`src/rtl/alu_pkg.sv`:
```
// Shared ALU opcodes, flag bit positions and arbiter FSM states.
package alu_pkg;
    localparam int DATA_W = 16;
    localparam int FLAG_Z = 0;
    localparam int FLAG_N = 1;
    localparam int FLAG_C = 2;
    localparam int FLAG_R = 3;

    typedef enum logic [2:0] {
        OP_ADD   = 3'b000,
        OP_SETC  = 3'b001,
        OP_SUB   = 3'b010,
        OP_AND   = 3'b011,
        OP_NOT   = 3'b100,
        OP_PASSA = 3'b101,
        OP_PASSB = 3'b110,
        OP_NOP   = 3'b111
    } alu_op_e;

    typedef enum logic {
        ST_IDLE = 1'b0,
        ST_RESP = 1'b1
    } arb_state_e;
endpackage

```
`src/rtl/alu.sv`:
```
// Combinational 16-bit ALU with condition-code update; bit3 of the CCR is
// reserved and always passes through untouched.
module alu
    import alu_pkg::*;
(
    input  logic [2:0]        op,
    input  logic [DATA_W-1:0] a,
    input  logic [DATA_W-1:0] b,
    input  logic [3:0]        flags_in,
    output logic [DATA_W-1:0] result,
    output logic [3:0]        flags_out
);
    logic [DATA_W:0] sum;
    logic [DATA_W:0] diff;
    logic            upd_zn;

    assign sum  = {1'b0, a} + {1'b0, b};
    // Top bit of the widened subtract is the unsigned borrow (b > a).
    assign diff = {1'b0, a} - {1'b0, b};

    always_comb begin
        result    = '0;
        flags_out = flags_in;
        upd_zn    = 1'b0;
        case (op)
            OP_ADD: begin
                result            = sum[DATA_W-1:0];
                flags_out[FLAG_C] = sum[DATA_W];
                upd_zn            = 1'b1;
            end
            OP_SETC: flags_out[FLAG_C] = 1'b1;
            OP_SUB: begin
                result            = diff[DATA_W-1:0];
                flags_out[FLAG_C] = diff[DATA_W];
                upd_zn            = 1'b1;
            end
            OP_AND: begin
                result = a & b;
                upd_zn = 1'b1;
            end
            OP_NOT: begin
                result = ~a;
                upd_zn = 1'b1;
            end
            OP_PASSA: result = a;
            OP_PASSB: result = b;
            OP_NOP:   result = '0;
        endcase
        if (upd_zn) begin
            flags_out[FLAG_Z] = (result == '0);
            flags_out[FLAG_N] = result[DATA_W-1];
        end
    end
endmodule

```
`src/rtl/alu_rr_arb.sv`:
```
// Two-requester round-robin grant. Optional lock (ALU_ARB_LOCK_EN) keeps the
// grant with the owner while it keeps requesting.
module alu_rr_arb (
    input  logic       clk,
    input  logic       reset_b,
    input  logic [1:0] req_valid,
    input  logic [1:0] req_lock,
    input  logic       can_accept,
    output logic       gnt_id,
    output logic       accept,
    output logic [1:0] req_ready
);
    logic last_q, last_d;

`ifdef ALU_ARB_LOCK_EN
    logic lock_q, lock_d;
    logic lock_id_q, lock_id_d;
`else
    logic unused_lock;
    assign unused_lock = ^req_lock;
`endif

    always_comb begin
        gnt_id = (req_valid == 2'b11) ? ~last_q : req_valid[1];
`ifdef ALU_ARB_LOCK_EN
        // An owner that stops requesting releases exclusivity so the other side cannot starve.
        if (lock_q && req_valid[lock_id_q]) gnt_id = lock_id_q;
`endif
        accept    = (|req_valid) && can_accept;
        req_ready = accept ? (2'b01 << gnt_id) : 2'b00;
        last_d    = accept ? gnt_id : last_q;
`ifdef ALU_ARB_LOCK_EN
        lock_d    = lock_q;
        lock_id_d = lock_id_q;
        if (accept) begin
            lock_d    = req_lock[gnt_id];
            lock_id_d = gnt_id;
        end
`endif
    end

    always_ff @(posedge clk or negedge reset_b) begin
        if (!reset_b) begin
            last_q <= 1'b1;
`ifdef ALU_ARB_LOCK_EN
            lock_q    <= 1'b0;
            lock_id_q <= 1'b0;
`endif
        end else begin
            last_q <= last_d;
`ifdef ALU_ARB_LOCK_EN
            lock_q    <= lock_d;
            lock_id_q <= lock_id_d;
`endif
        end
    end
endmodule

```
`src/rtl/alu_arbiter.sv`:
```
// Shares one ALU between decode/execute (id 0) and the aux sequencer (id 1),
// with a registered response and CCR. Grant lock enabled by ALU_ARB_LOCK_EN.
module alu_arbiter
    import alu_pkg::*;
(
    input  logic              clk,
    input  logic              reset_b,
    input  logic [1:0]        req_valid,
    input  logic [2:0]        req_op0,
    input  logic [2:0]        req_op1,
    input  logic [DATA_W-1:0] req_a0,
    input  logic [DATA_W-1:0] req_b0,
    input  logic [DATA_W-1:0] req_a1,
    input  logic [DATA_W-1:0] req_b1,
    input  logic [1:0]        req_lock,
    output logic [1:0]        req_ready,
    output logic              rsp_valid,
    output logic              rsp_id,
    output logic [DATA_W-1:0] rsp_result,
    input  logic              rsp_ready,
    output logic [3:0]        flags,
    input  logic              flags_ld,
    input  logic [3:0]        flags_ld_val
);
    arb_state_e        state_q, state_d;
    logic              rsp_id_q, rsp_id_d;
    logic [DATA_W-1:0] rsp_result_q, rsp_result_d;
    logic [3:0]        flags_q, flags_d;

    logic              can_accept, accept, gnt_id;
    logic [2:0]        alu_op;
    logic [DATA_W-1:0] alu_a, alu_b, alu_res;
    logic [3:0]        alu_flags;

    // A held response blocks new accepts unless it is being consumed this cycle.
    assign can_accept = (state_q == ST_IDLE) || rsp_ready;

    alu_rr_arb u_arb (
        .clk        (clk),
        .reset_b    (reset_b),
        .req_valid  (req_valid),
        .req_lock   (req_lock),
        .can_accept (can_accept),
        .gnt_id     (gnt_id),
        .accept     (accept),
        .req_ready  (req_ready)
    );

    assign alu_op = gnt_id ? req_op1 : req_op0;
    assign alu_a  = gnt_id ? req_a1  : req_a0;
    assign alu_b  = gnt_id ? req_b1  : req_b0;

    alu u_alu (
        .op        (alu_op),
        .a         (alu_a),
        .b         (alu_b),
        .flags_in  (flags_q),
        .result    (alu_res),
        .flags_out (alu_flags)
    );

    always_comb begin
        state_d      = state_q;
        rsp_id_d     = rsp_id_q;
        rsp_result_d = rsp_result_q;
        flags_d      = flags_q;
        if (accept) begin
            state_d      = ST_RESP;
            rsp_id_d     = gnt_id;
            rsp_result_d = alu_res;
            flags_d      = alu_flags;
        end else if (state_q == ST_RESP && rsp_ready) begin
            state_d = ST_IDLE;
        end
        // Interrupt restore overrides whatever the ALU computed this cycle.
        if (flags_ld) flags_d = flags_ld_val;
    end

    always_ff @(posedge clk or negedge reset_b) begin
        if (!reset_b) begin
            state_q      <= ST_IDLE;
            rsp_id_q     <= 1'b0;
            rsp_result_q <= '0;
            flags_q      <= 4'b0000;
        end else begin
            state_q      <= state_d;
            rsp_id_q     <= rsp_id_d;
            rsp_result_q <= rsp_result_d;
            flags_q      <= flags_d;
        end
    end

    assign rsp_valid  = (state_q == ST_RESP);
    assign rsp_id     = rsp_id_q;
    assign rsp_result = rsp_result_q;
    assign flags      = flags_q;
endmodule

```
`config.mk`:
```
export PLATFORM = asap7
export DESIGN_NAME = alu_arbiter
export DESIGN_NICKNAME = d
export VERILOG_FILES = /design/src/rtl/alu_pkg.sv /design/src/rtl/alu.sv /design/src/rtl/alu_rr_arb.sv /design/src/rtl/alu_arbiter.sv
export SDC_FILE = /design/constraint.sdc
export NUM_CORES = 1
export LEC_CHECK = 0
export BUFFER_PORTS_ARGS = -buffer_cell BUFx4_ASAP7_75t_R
export CORE_ASPECT_RATIO = 1.75
export CORE_MARGIN = 0.75
export CORE_UTILIZATION = 50
export CORNER = BC
export DETAILED_ROUTE_END_ITERATION = 16
export PLACE_DENSITY = 0.74
export SLEW_MARGIN = 20
export SYNTH_ARGS = -nofsm -noshare
export SYNTH_HDL_FRONTEND = slang
export SYNTH_SLANG_ARGS = --single-unit
```
`constraint.sdc`:
```
# times in ps, capacitances in fF
create_clock -name clk -period 720 [get_ports clk]
set_input_delay 216 -clock clk [delete_from_list [all_inputs] [get_ports clk]]
set_output_delay 216 -clock clk [all_outputs]
set_load 2 [all_outputs]
```
======== Word level (Yosys, flattened, before mapping) ========
Index checks and enable logic that the tools add are counted.
cells by class
  equality and inequality tests ........... 7
  bitwise operators ....................... 4
  add/subtract/negate cells ............... 2
  reductions and logical operators ........ 13
  mux-type cells .......................... 13
  shift-type cells ........................ 1
operator list
  kind                  count
  $pmux W16 S6          1
  $mux W16              2
  $add A16 B16 Y17      1
  $sub A16 B16 Y17      1
  $and A16 B16 Y16      1
  $logic_not A16 Y1     1
  $not A16 Y16          1
  $eq A3 B3 Y1 const B  3
  $eq A3 B2 Y1 const B  2
  $mux W3               2
  $reduce_bool A2 Y1    3
  $mux W1               4
  $mux W2               2
  $mux W4               1
  $reduce_and A2 Y1     2
  $reduce_bool A4 Y1    1
  $reduce_or A4 Y1      1
  $eq A3 B1 Y1 const B  1
  $logic_not A3 Y1      1
  $pmux W1 S3           1
  $eq A2 B2 Y1 const B  1
  $logic_and A1 B1 Y1   2
  $not A1 Y1            2
  $reduce_or A2 Y1      1
  2 further kinds       2
word-level totals
  output and inout port bits .............. 24
  flip-flop bits (word level) ............. 23
  input bits .............................. 82
  logic and storage cells ................. 47

======== Logic depth before layout (Yosys ltp) ========
Gate-level depths: netlist of run 1.
  depth in word-level cells ............... 9
  mapped depth ............................ 19
  mapped depth without buffers ............ 16

======== Cells and area by module ========
From an unflattened synthesis of run 1, not the netlist that was laid out.
unflattened totals
  cells, all modules ...................... 626
  area total of the unflattened synthesis .. 68.613 um^2
modules (own cells, without submodules)
  module       seq. area each (um^2)  area each (um^2)  cells each  times used
  alu          0.000                  45.825            434         1
  alu_arbiter  8.340                  21.506            181         1
  alu_rr_arb   0.379                  1.283             11          1

======== Worst setup path after synthesis of run 1 ========
No wires, ideal clock.
  path type ............................... input -> register
  start ................................... input port req_valid[1]
  end ..................................... register flags_q[0] (netlist: flags[0])
  setup time .............................. 14.7 ps
  arrival ................................. 605.5 ps
  setup slack ............................. 99.7 ps
  stages .................................. 19
  cell sequence ........................... INVx2 AO21x1 BUFx6f BUFx12f BUFx3 AO21x1 NOR2x1 FAx1 MAJx2 OA211x2 OR4x1 AO21x1 MAJx2 AOI21x1 OR2x2 OA211x2 AND4x1 AND5x1 AO31x2
on the way
  word-level cells in the longest chain between the ends .. 9
  elaborated cells on any way between the ends .. 27
  classes of those cells .................. add/sub (2); eq/ne (6); mux (9); bitwise (2); reduce/logical (8)
RTL lines
  what                                      RTL line           text
  start: declaration                        alu_arbiter.sv:8   input logic [1:0] req_valid,
  $eq A2 B2 Y1                              alu_rr_arb.sv:24   gnt_id = (req_valid == 2'b11) ? ~last_q : req_valid[1];
  $mux W1                                   alu_rr_arb.sv:24
  $mux W16 (tied with other cells)          alu_arbiter.sv:50  assign alu_a = gnt_id ? req_a1 : req_a0;
  $sub A16 B16 Y17 (tied with other cells)  alu.sv:19          assign diff = {1'b0, a} - {1'b0, b};
  $pmux W16 S6                              alu.sv:25          case (op)
  $logic_not A16 Y1                         alu.sv:50          flags_out[FLAG_Z] = (result == '0);
  $mux W2                                   alu.sv:49          if (upd_zn) begin
  $mux W3                                   alu_arbiter.sv:67  if (accept) begin
  $mux W4                                   alu_arbiter.sv:76  if (flags_ld) flags_d = flags_ld_val;
  end signal: assignment                    alu_arbiter.sv:89  flags_q <= flags_d;
  end: declaration                          alu_arbiter.sv:28  logic [3:0] flags_q, flags_d;
Parallel ways exist; a longest one is shown, timed or not. The select of a mux whose other input is x is not followed.
A chain may end at the register's enable or synchronous reset.

======== Worst setup path after layout of run 1 ========
Same ends and word-level chain as after synthesis.

==> results by group, run 1 <==
Layout
  – Ant diodes: 0
  – Fraction of layout cells with a size suffix above 1: between 40% and 50%
  – Net count of the finished layout: 790
  – Synth-to-layout area growth: 18.7%
  – Final core occ: 60.2%

Detailed routing
  – M3 WL post-DR: 970 µm
  – Drt total wl: between 1500 and 2000 µm
  – Drt pass-1 iters: 4
  – Via count: 6201
  – DR WL M4: 109 µm
  – WL M2: ~600 µm
  – DRC viols: 0
  – Vias per cell: 7.57
  – Initial DRC Count: 134
  – Routed len/inst: around 2.1 µm
  – Antenna Violating Nets Remaining: 0

Timing
  – Fmax: 1.60 GHz
  – Final setup margin: 95.3 ps
  – Setup TNS: 0 ps
  – Hold Violations, Final: 0
  – RSZ-0062 raised after global routing: no
  – Slew Viols, Final: 0
  – Final period utilization: 86.8%
  – Endpoints failing setup: 0
  – Slew margin rel.: between 50% and 60%
  – Setup Skew: approximately 2.4 ps
  – Worst Max-Slew Pin Slew: ~130 ps
  – Final Critical Period: 625 ps

Pwr
  – Clock Power Share: 8.6%
  – Sw frac: 42.0%
  – Pwr/cell area: ~5000 nW/µm²
  – Design Power: 402 µW
  – Pint: 233 µW
  – Switching pwr: around 170 µW
  – Leakage: 50.5 nW
  – Comb power frac: approximately three quarters
  – Sequential Power Share: 15.0%
  – Peak VDD IR: 0.00167 V

Logic synthesis
  – Yosys reg bits: 23
  – Main combinational cell family by area after synthesis: compound AO/OA/AOI/OAI gates
  – Post-synthesis xor/xnor area fraction: between 10% and 20%
  – Synth top cells by count: AO21x1, INVx1, OA211x2
  – Count leader, synth: AO21x1
  – Asr flop ratio synth: 100%
  – Ys Warns: 1
  – Share of the synthesized area in the top cell type: 12.5%
  – Register area share after synthesis: about an eighth
  – Syn Area/Cell: 0.115 µm²
  – Compound-gate portion of the synthesized area: 41.6%
  – Yosys cell types: 44
  – Post-Syn Area: around 70 µm²
  – Synthesized-area fraction occupied by adder cells: approximately 4.4%
  – Leading area contributor after synthesis: DFFASRHQNx1
  – Syn Inst Count: approximately 610
  – Simple-gate share of the synthesized area: 22.1%
  – Top cells by area, synth: DFFASRHQNx1, AO21x1, OA211x2
  – Prevailing post-synth register cell: DFFASRHQNx1

Clock network
  – CTS tree: built
  – Clock Tree Buf Depth: 2
  – CTS Root Cell: BUFx4
  – Clock transition at the registers of the reported paths: 19 ps
  – # resized after CTS: 0
  – Number of buffers created by CTS: 3
  – Sink Count: 23
  – CTS Hold Bufs: 0
  – Htree depth: 1
  – Worst-Skew Late Latency: approximately 40 ps
  – Post-CTS Setup Bufs: 0

Placement
  – Dpl ws: approximately 57 ps
  – IO buf count: 103
  – Gpl congestion: 0.589
  – HPWL Detailed: 1400 µm

Run
  – Max_cap viols: 0

Floorplan
  – Core Region: 137 µm²
  – Rows: 57
  – Initial core utilization: 50.7%
  – Die span in x: about 10 µm
  – I/O pin cnt: 106
  – Die Area: 178 µm²
  – Die height: 17.1 µm

Setup path
  – Crit end category: flop
  – Critical Path RT: about 750 ps
  – Critical path class: in -> reg
  – CP startpoint kind: input port
  – Crit-path max FO: 40
  – Critical Path AT: 652 ps

Run status
  – Outcome: completed

Global routing
  – Vias in the first global route: slightly below 6000
  – Tot GR Track Use: 11.4%
  – First-pass GRT wire length: 2740 µm
  – Total gr overflow: 0
  – Largest net degree at the start of global routing: 51

Hold path
  – Worst hold path type: reg -> reg
-- registers in the layout, summed over array words and instances (netlist names) --
name,cells
flags,4
rsp_id,1
rsp_result,16
rsp_valid,1
u_arb.last_q,1
-- power groups by stage --
stage,clock (mW),sequential [mW],combinational [mW]
global placement,0,0.0613,0.302
global route,0.0352,0.0606,0.318
detailed placement,0,0.0615,0.306
CTS,0.0343,0.0602,0.306
floorplan,0,0.0612,0.248
finish,0.0344,0.0601,0.307
-- cell usage in the layout (no fill, tap or decap), drive strengths merged, types with 13 or more instances in the layout --
cell       instances
BUF              118
AO21              70
INV               54
OA211             49
AND2              45
XNOR2             35
AOI21             32
NOR2              30
AND3              28
OA21              23
DFFASRHQN         23
TIEHI             23
NAND2             22
OR3               22
MAJ               20
XOR2              13
-- stage by stage --
step / instance area, µm² / instances / hold WS, ps
final: 82.5 / 819 / 40.2
after global routing: 82.5 / 819 / 41.1
after CTS: 82.5 / 819 / 40.0
after detailed placement: 82.0 / 815 / 39.9
after global placement: 82.0 / 815 / 39.5
after floorplan: 70.5 / 627 / 38.1
-- critical path: stages --
cell and delay [ps]:
BUFx4 28, INVx2 15, AO21x2 33, AO21x2 31, INVx1 19, FAx1 30
MAJx2 27, OA211x2 26, OR4x1 38, AO21x1 24, MAJx2 24, AOI21x1 20
OR2x2 20, OA211x2 23, AND4x1 23, AND5x1 29, AO31x2 16
-- final timing paths --
kind | to | slack, ps | start | cells after the start
worst max-delay path | flags[0] | 95 | req_valid[1] | 17
worst min-delay path | rsp_result[15] | 40 | rsp_result[15] | 1
worst max register to register | flags[0] | 221 | u_arb.last_q | 17
worst min register to register | rsp_result[15] | 40 | rsp_result[15] | 1
max in group asynchronous | u_arb.last_q | 512 | reset_b | 1
min in group asynchronous | flags[2] | 181 | reset_b | 1
-- cell type report --
type / count / area (µm²)
sequential: 23 / 8.72
inverter: 54 / 2.41
timing repair buffer: 114 / 11.5
clock buffer: 4 / 0.539
tap: 114 / 3.32
tie: 23 / 1.01
fill: 814 / 54.6
multi-input combinational: 487 / 55.1
-- logic make-up (layout without fill, tap and decap cells) --
kind of cell,count (synthesis),in the layout
flip-flops,23,23
AND/OR/NAND/NOR,172,172
other,1,23
buffers and inverters,94,172
adder cells (fa/ha/maj),22,22
AO/OA/AOI/OAI,245,245
XOR/XNOR,48,48
-- routing by layer --
metal | track usage, % | vias to the layer above | share of wire [%]
M4 | 1.08 | 55 | 6.4
M7 | 0 | - | 0
M1 | - | 2389 | -
M3 | 27.5 | 348 | 57
M6 | 0 | 0 | 0
M2 | 23.5 | 3409 | 34
M5 | 2.08 | 0 | 2.4
No activity file was read; power rests on OpenSTA's default activity.
==> run 2: changes to the inputs <==
Settings changed: ABC_AREA from default to 1.
==> run 2 against run 1 <==
  * Routed wire length decreased by 9.5%
  * Synthesized cell count increased by 21%
  * Sequential share of layout area decreased by 0.76 points
  * Largest cell class unchanged
  * Highest routed layer unchanged
==> results by group, run 2 <==
Detailed routing
  – Vias per cell: around 6.2
  – Drt pass-1 iters: 4
  – DRC viols: 0
  – Initial DRC Count: 94
  – Via count: between 5000 and 6000
  – Routed len/inst: 1.60 µm
  – Antenna Violating Nets Remaining: 0
  – Drt total wl: approximately 1500 µm

Pwr
  – Clock Power Share: 6.0%
  – Comb power frac: between 70 and 80%
  – Sw frac: 52.5%
  – Peak VDD IR: 0.00169 V
  – Design Power: 425 µW
  – Switching pwr: roughly 220 µW
  – Pwr/cell area: about 4800 nW/µm²
  – Sequential Power Share: 14.2%
  – Leakage: 53.0 nW
  – Pint: between 200 and 250 µW

Clock network
  – CTS Root Cell: BUFx4
  – Post-CTS Setup Bufs: 0
  – # resized after CTS: 0
  – Clock Tree Buf Depth: 2
  – Worst-Skew Late Latency: 40 ps
  – Htree depth: 1
  – Sink Count: 23
  – Clock transition at the registers of the reported paths: 18 ps
  – CTS tree: built
  – CTS Hold Bufs: 0
  – Number of buffers created by CTS: 3

Run status
  – Outcome: completed

Logic synthesis
  – Synth top cells by count: NAND2x1, INVx1, OAI21x1
  – Ys Warns: 1
  – Share of the synthesized area in the top cell type: 19.0%
  – Post-Syn Area: 75.2 µm²
  – Syn Area/Cell: approximately 0.10 µm²
  – Leading area contributor after synthesis: NAND2x1
  – Count leader, synth: NAND2x1
  – Register area share after synthesis: 11.6%
  – Prevailing post-synth register cell: DFFASRHQNx1
  – Yosys reg bits: 23
  – Syn Inst Count: 733
  – Top cells by area, synth: NAND2x1, OAI21x1, DFFASRHQNx1
  – Asr flop ratio synth: between 90% and 100%
  – Yosys cell types: 33

Placement
  – HPWL Detailed: 1380 µm
  – IO buf count: 103
  – Gpl congestion: about 0.6
  – Placed insts: 965
  – Dpl ws: 137 ps
  – Placed Area: 88.6 µm²

Timing
  – Final Critical Period: between 500 and 600 ps
  – Slew Viols, Final: 0
  – Hold Violations, Final: 0
  – Setup TNS: 0 ps
  – Worst Max-Slew Pin Slew: 97.0 ps
  – Endpoints failing setup: 0
  – Setup Skew: around 2.1 ps
  – Fmax: ~1.8 GHz
  – Final period utilization: 75.7%
  – Slew margin rel.: around 70%
  – RSZ-0062 raised after global routing: no
  – Final setup margin: 175 ps

Setup path
  – Critical path cell sequence: BUFx4 -> INVx2 -> AOI21x1 -> BUFx3 -> NAND2x1 -> NAND2x2 -> INVx2 -> NAND2x1 -> FAx1 -> INVx1 -> OAI21x1 -> AOI21x1 -> OR2x2 -> OAI21x1 -> AND2x2 -> OAI21x1 -> NAND2x1 -> NAND2x1 -> NOR2x1 -> NAND2x1 -> OAI21x1
  – CP startpoint kind: input port
  – Crit-path max FO: 18
  – Worst reg2reg path depth: 20
  – Cell mode on critical path: NAND2x1
  – Critical Path AT: ~570 ps
  – Critical path class: in -> reg
  – Reg-to-reg endpoint: flags[0]
  – Reg-to-reg slack, setup: 310 ps
  – CP Capture Point: flags[0]
  – Crit path from: req_valid[1]
  – Worst reg2reg path startpoint: u_arb.last_q
  – Slowest-stage cell, CP: BUFx3
  – Critical Path RT: 746 ps
  – Crit end category: flop
  – Max incr delay on CP: 36 ps

Hold path
  – Worst hold path type: reg -> reg
  – Worst Min Path Start: rsp_result[1]

Layout
  – Max FFs per register: 16
  – Net count of the finished layout: approximately 940
  – Layout Cells excl Fill: 969
  – Commonest non-fill, non-tap cell in the layout: NAND2x1
  – Synth-to-layout area growth: 18.3%
  – Ant diodes: 0
  – Most frequent cells in the layout: NAND2x1, INVx1, BUFx4
  – Final Cell Area: 88.9 µm²
  – Fraction of layout cells with a size suffix above 1: 26.8%

Floorplan
  – Initial core utilization: 51.1%
  – Die span in x: 10.8 µm
  – Rows: 59
  – I/O pin cnt: 106
  – Die height: between 15 and 20 µm
  – Core Region: 147 µm²
  – Die Area: 191 µm²

Global routing
  – First-pass GRT wire length: 2600 µm
  – Largest net degree at the start of global routing: 41
  – Vias in the first global route: slightly above 6000
  – Total gr overflow: 0
  – Tot GR Track Use: 10.3%

Run
  – Max_cap viols: 0
-- run 2: metrics by stage --
step | util, % | hold slack (ps)
floorplan | - | 36.9
global placement | 60.2 | 38.2
detailed placement | 60.2 | 38.4
CTS | 60.5 | 39.0
global route | 60.5 | 40.5
finish | 60.5 | 38.8
-- run 2: cells by family (layout without fill, tap and decap cells) --
family,Yosys count,count (layout),share of synthesized area [%]
buffers and inverters,150,246,10.8
AOI/OAI and AO/OA,209,209,31.2
DFF,23,23,11.6
other,1,23,0.0582
adders and majority gates,7,7,1.42
xor gates and xnor gates,14,14,3.01
and+or+nand+nor,329,329,41.9
-- run 2: how the worst min path moves through the flow --
stage / to / slack, ps / cells past startpoint
final: rsp_result[1] / 39 / 1
after global routing: rsp_result[1] / 40 / 1
after global placement: rsp_result[1] / 38 / 1
after floorplan: rsp_result[1] / 37 / 1
after CTS: rsp_result[1] / 39 / 1
after detailed placement: rsp_result[1] / 38 / 1
-- run 2: area by class of cell --
class                   count  area (µm²)
repair buffers            108        11.0
flip-flops and latches     23        8.72
fillers                   843        58.2
multi-input cells         559        58.3
well taps                 118        3.44
clock buffers               4       0.379
tie cells                  23        1.01
inverters                 134        6.09
-- run 2: worst max-delay path, delay by kind of cell --
kind / cells / cell delay, ps
buf+inv: 5 / 94
simple gates: 9 / 133
fa+ha+maj: 1 / 34
compound gates: 6 / 83
-- run 2: power by group through the flow --
stage	sequential (mW)	clock, mW	combinational, mW
3_3_place_gp	0.0616	0	0.335
2_1_floorplan	0.0613	0	0.281
5_1_grt	0.0612	0.0269	0.354
4_1_cts	0.0607	0.0258	0.340
6_report	0.0605	0.0257	0.339
3_5_place_dp	0.0617	0	0.339
-- run 2: per-layer routing --
layer / global-route usage (%) / wire [µm] / vias to the layer above
M1: - / - / 2515
M2: 19.7 / 491 / 3145
M3: 24.7 / 891 / 262
M4: 0.873 / 88 / 72
M5: 3.62 / 75 / 0
M6: 0 / 0 / 0
M7: 0 / 0 / -
==> run 3: changes to the inputs <==
Settings changed: ABC_AREA 1 to 0.
Clock period 720 ps to 540 ps, I/O delays scaled along.
==> run 3 against run 2 <==
  * First-iteration DRC count rose to 2.8 times the previous value
  * Routed wire length rose by 14%
  * Worst hold slack better by 1.4 ps
  * Critical endpoint unchanged
  * Largest cell class unchanged
==> results by group, run 3 (synthesis gave the netlist of run 1 again) <==
Layout
  – Fraction of layout cells with a size suffix above 1: between 50% and 60%
  – Commonest non-fill, non-tap cell in the layout: BUFx4
  – Fill count: 809
  – Final Cell Area: roughly 89 µm²
  – Ant diodes: 0
  – Layout Cells excl Fill: 885
  – Most frequent cells in the layout: BUFx4, BUFx3, AO21x1
  – Synth-to-layout area growth: 27.6%
  – Final core occ: 64.7%
  – Seq. cell area: about 8.7 µm²
  – Multi-input gate area: 55.1 µm²
  – Max FFs per register: 16
  – Net count of the finished layout: 856

Global routing
  – Total gr overflow: 0
  – Tot GR Track Use: between 10% and 20%
  – Vias in the first global route: 6226
  – First-pass GRT wire length: 2830 µm
  – Largest net degree at the start of global routing: 44

Clock network
  – CTS Hold Bufs: 0
  – Clock transition at the registers of the reported paths: approximately 18 ps
  – # resized after CTS: 0
  – Number of buffers created by CTS: 3
  – Sink Count: 23
  – Post-CTS Setup Bufs: 0
  – CTS tree: built
  – Worst-Skew Late Latency: 40 ps
  – Clock Tree Buf Depth: 2
  – CTS Root Cell: BUFx4
  – Htree depth: 1

Setup path
  – Crit-path max FO: 7
  – Critical path class: in -> reg
  – CP Capture Point: flags[0]
  – Critical Path RT: around 570 ps
  – Critical Path AT: between 500 and 600 ps
  – CP startpoint kind: input port
  – Reg-to-reg slack, setup: 77 ps
  – Crit path from: req_valid[1]
  – Reg-to-reg endpoint: flags[0]
  – Crit end category: flop
  – Worst reg2reg path startpoint: u_arb.last_q
  – Worst reg2reg path depth: 17

Pwr
  – Pwr/cell area: 6520 nW/µm²
  – Peak VDD IR: 0.00252 V
  – Leakage: 55.8 nW
  – Design Power: 578 µW

Floorplan
  – Core Region: 137 µm²
  – Die Area: approximately 180 µm²
  – Rows: 57
  – Initial core utilization: 50.7%
  – Die height: 17.1 µm
  – Die span in x: 10.4 µm
  – I/O pin cnt: roughly 110

Timing
  – Setup Skew: 2.90 ps
  – Final Critical Period: 509 ps
  – Endpoints failing setup: 0
  – Final setup margin: 31.4 ps
  – Slew margin rel.: roughly 75%
  – Hold Violations, Final: 0
  – Slew Viols, Final: 0
  – Final period utilization: a little over nine tenths
  – Worst Max-Slew Pin Slew: 81.4 ps
  – Setup TNS: 0 ps
  – RSZ-0062 raised after global routing: no
  – Fmax: 1.97 GHz
  – Hold_ws: 40.2 ps

Detailed routing
  – Antenna Violating Nets Remaining: 0
  – Routed len/inst: 1.99 µm
  – Drt pass-1 iters: 4
  – Initial DRC Count: 266
  – Drt total wl: 1760 µm
  – DRC viols: 0
  – Vias per cell: 7.31
  – Via count: approximately 6500

Hold path
  – Worst hold path type: reg -> reg

Placement
  – Dpl ws: -9.49 ps
  – Placed insts: 881
  – Placed Area: roughly 90 µm²
  – HPWL Detailed: 1510 µm
  – IO buf count: between 100 and 150
  – Gpl congestion: 0.585

Run status
  – Outcome: completed

Run
  – Max_cap viols: 0
[run 3: cell types whose count changed in the layout (fill, tap and decap cells not counted), sizes merged, moves of 32 or more]
cell	previous run	this run
NAND2	183	22
INV	134	54
OAI21	79	6
BUF	112	184
NOR2	84	30
OA211	1	49
XNOR2	3	35
[run 3: area by class of cell]
type                       instances  area share (%)
clock buffer                       4           0.608
inverter                          54            2.81
tap                              114            3.75
sequential                        23            9.82
timing repair buffer             180            19.8
multi-input combinational        487            62.1
tie                               23            1.13
[run 3: worst min-delay path by stage]
stage                   startpoint             end  slack, ps  depth (start not counted)
finish              rsp_result[15]  rsp_result[15]         40                          1
global route        rsp_result[15]  rsp_result[15]         41                          1
floorplan           rsp_result[15]  rsp_result[15]         38                          1
global placement    rsp_result[15]  rsp_result[15]         40                          1
detailed placement  rsp_result[15]  rsp_result[15]         40                          1
CTS                 rsp_result[15]  rsp_result[15]         40                          1
[run 3: routing by layer]
| layer | global-route usage (%) | wire length [µm] |
|---|---|---|
| M7 | 0 | 0 |
| M6 | 0 | 0 |
| M5 | 2.26 | 45 |
| M4 | 1.53 | 126 |
| M3 | 29.0 | 1030 |
| M2 | 22.5 | 557 |
[run 3: worst max-delay path: stages]
cell and delay, ps:
BUFx4 22, INVx8 6, AO21x2 19, BUFx3 19, AOI21x1 12, NOR2x2 12, FAx1 24, MAJx2 27
OA211x2 25, OR4x1 31, AO21x1 21, MAJx2 23, AOI21x1 20, OR2x2 19, OA211x2 21, AND4x1 22
AND5x1 29, AO31x2 16
[run 3: where the power goes]
part / leakage (nW) / switching [mW] / internal (mW)
Combinational: 52.6 / 0.207 / 0.243
Sequential: 2.75 / 0.00617 / 0.0755
Clock: 0.457 / 0.0204 / 0.0259
Total: 55.8 / 0.234 / 0.345
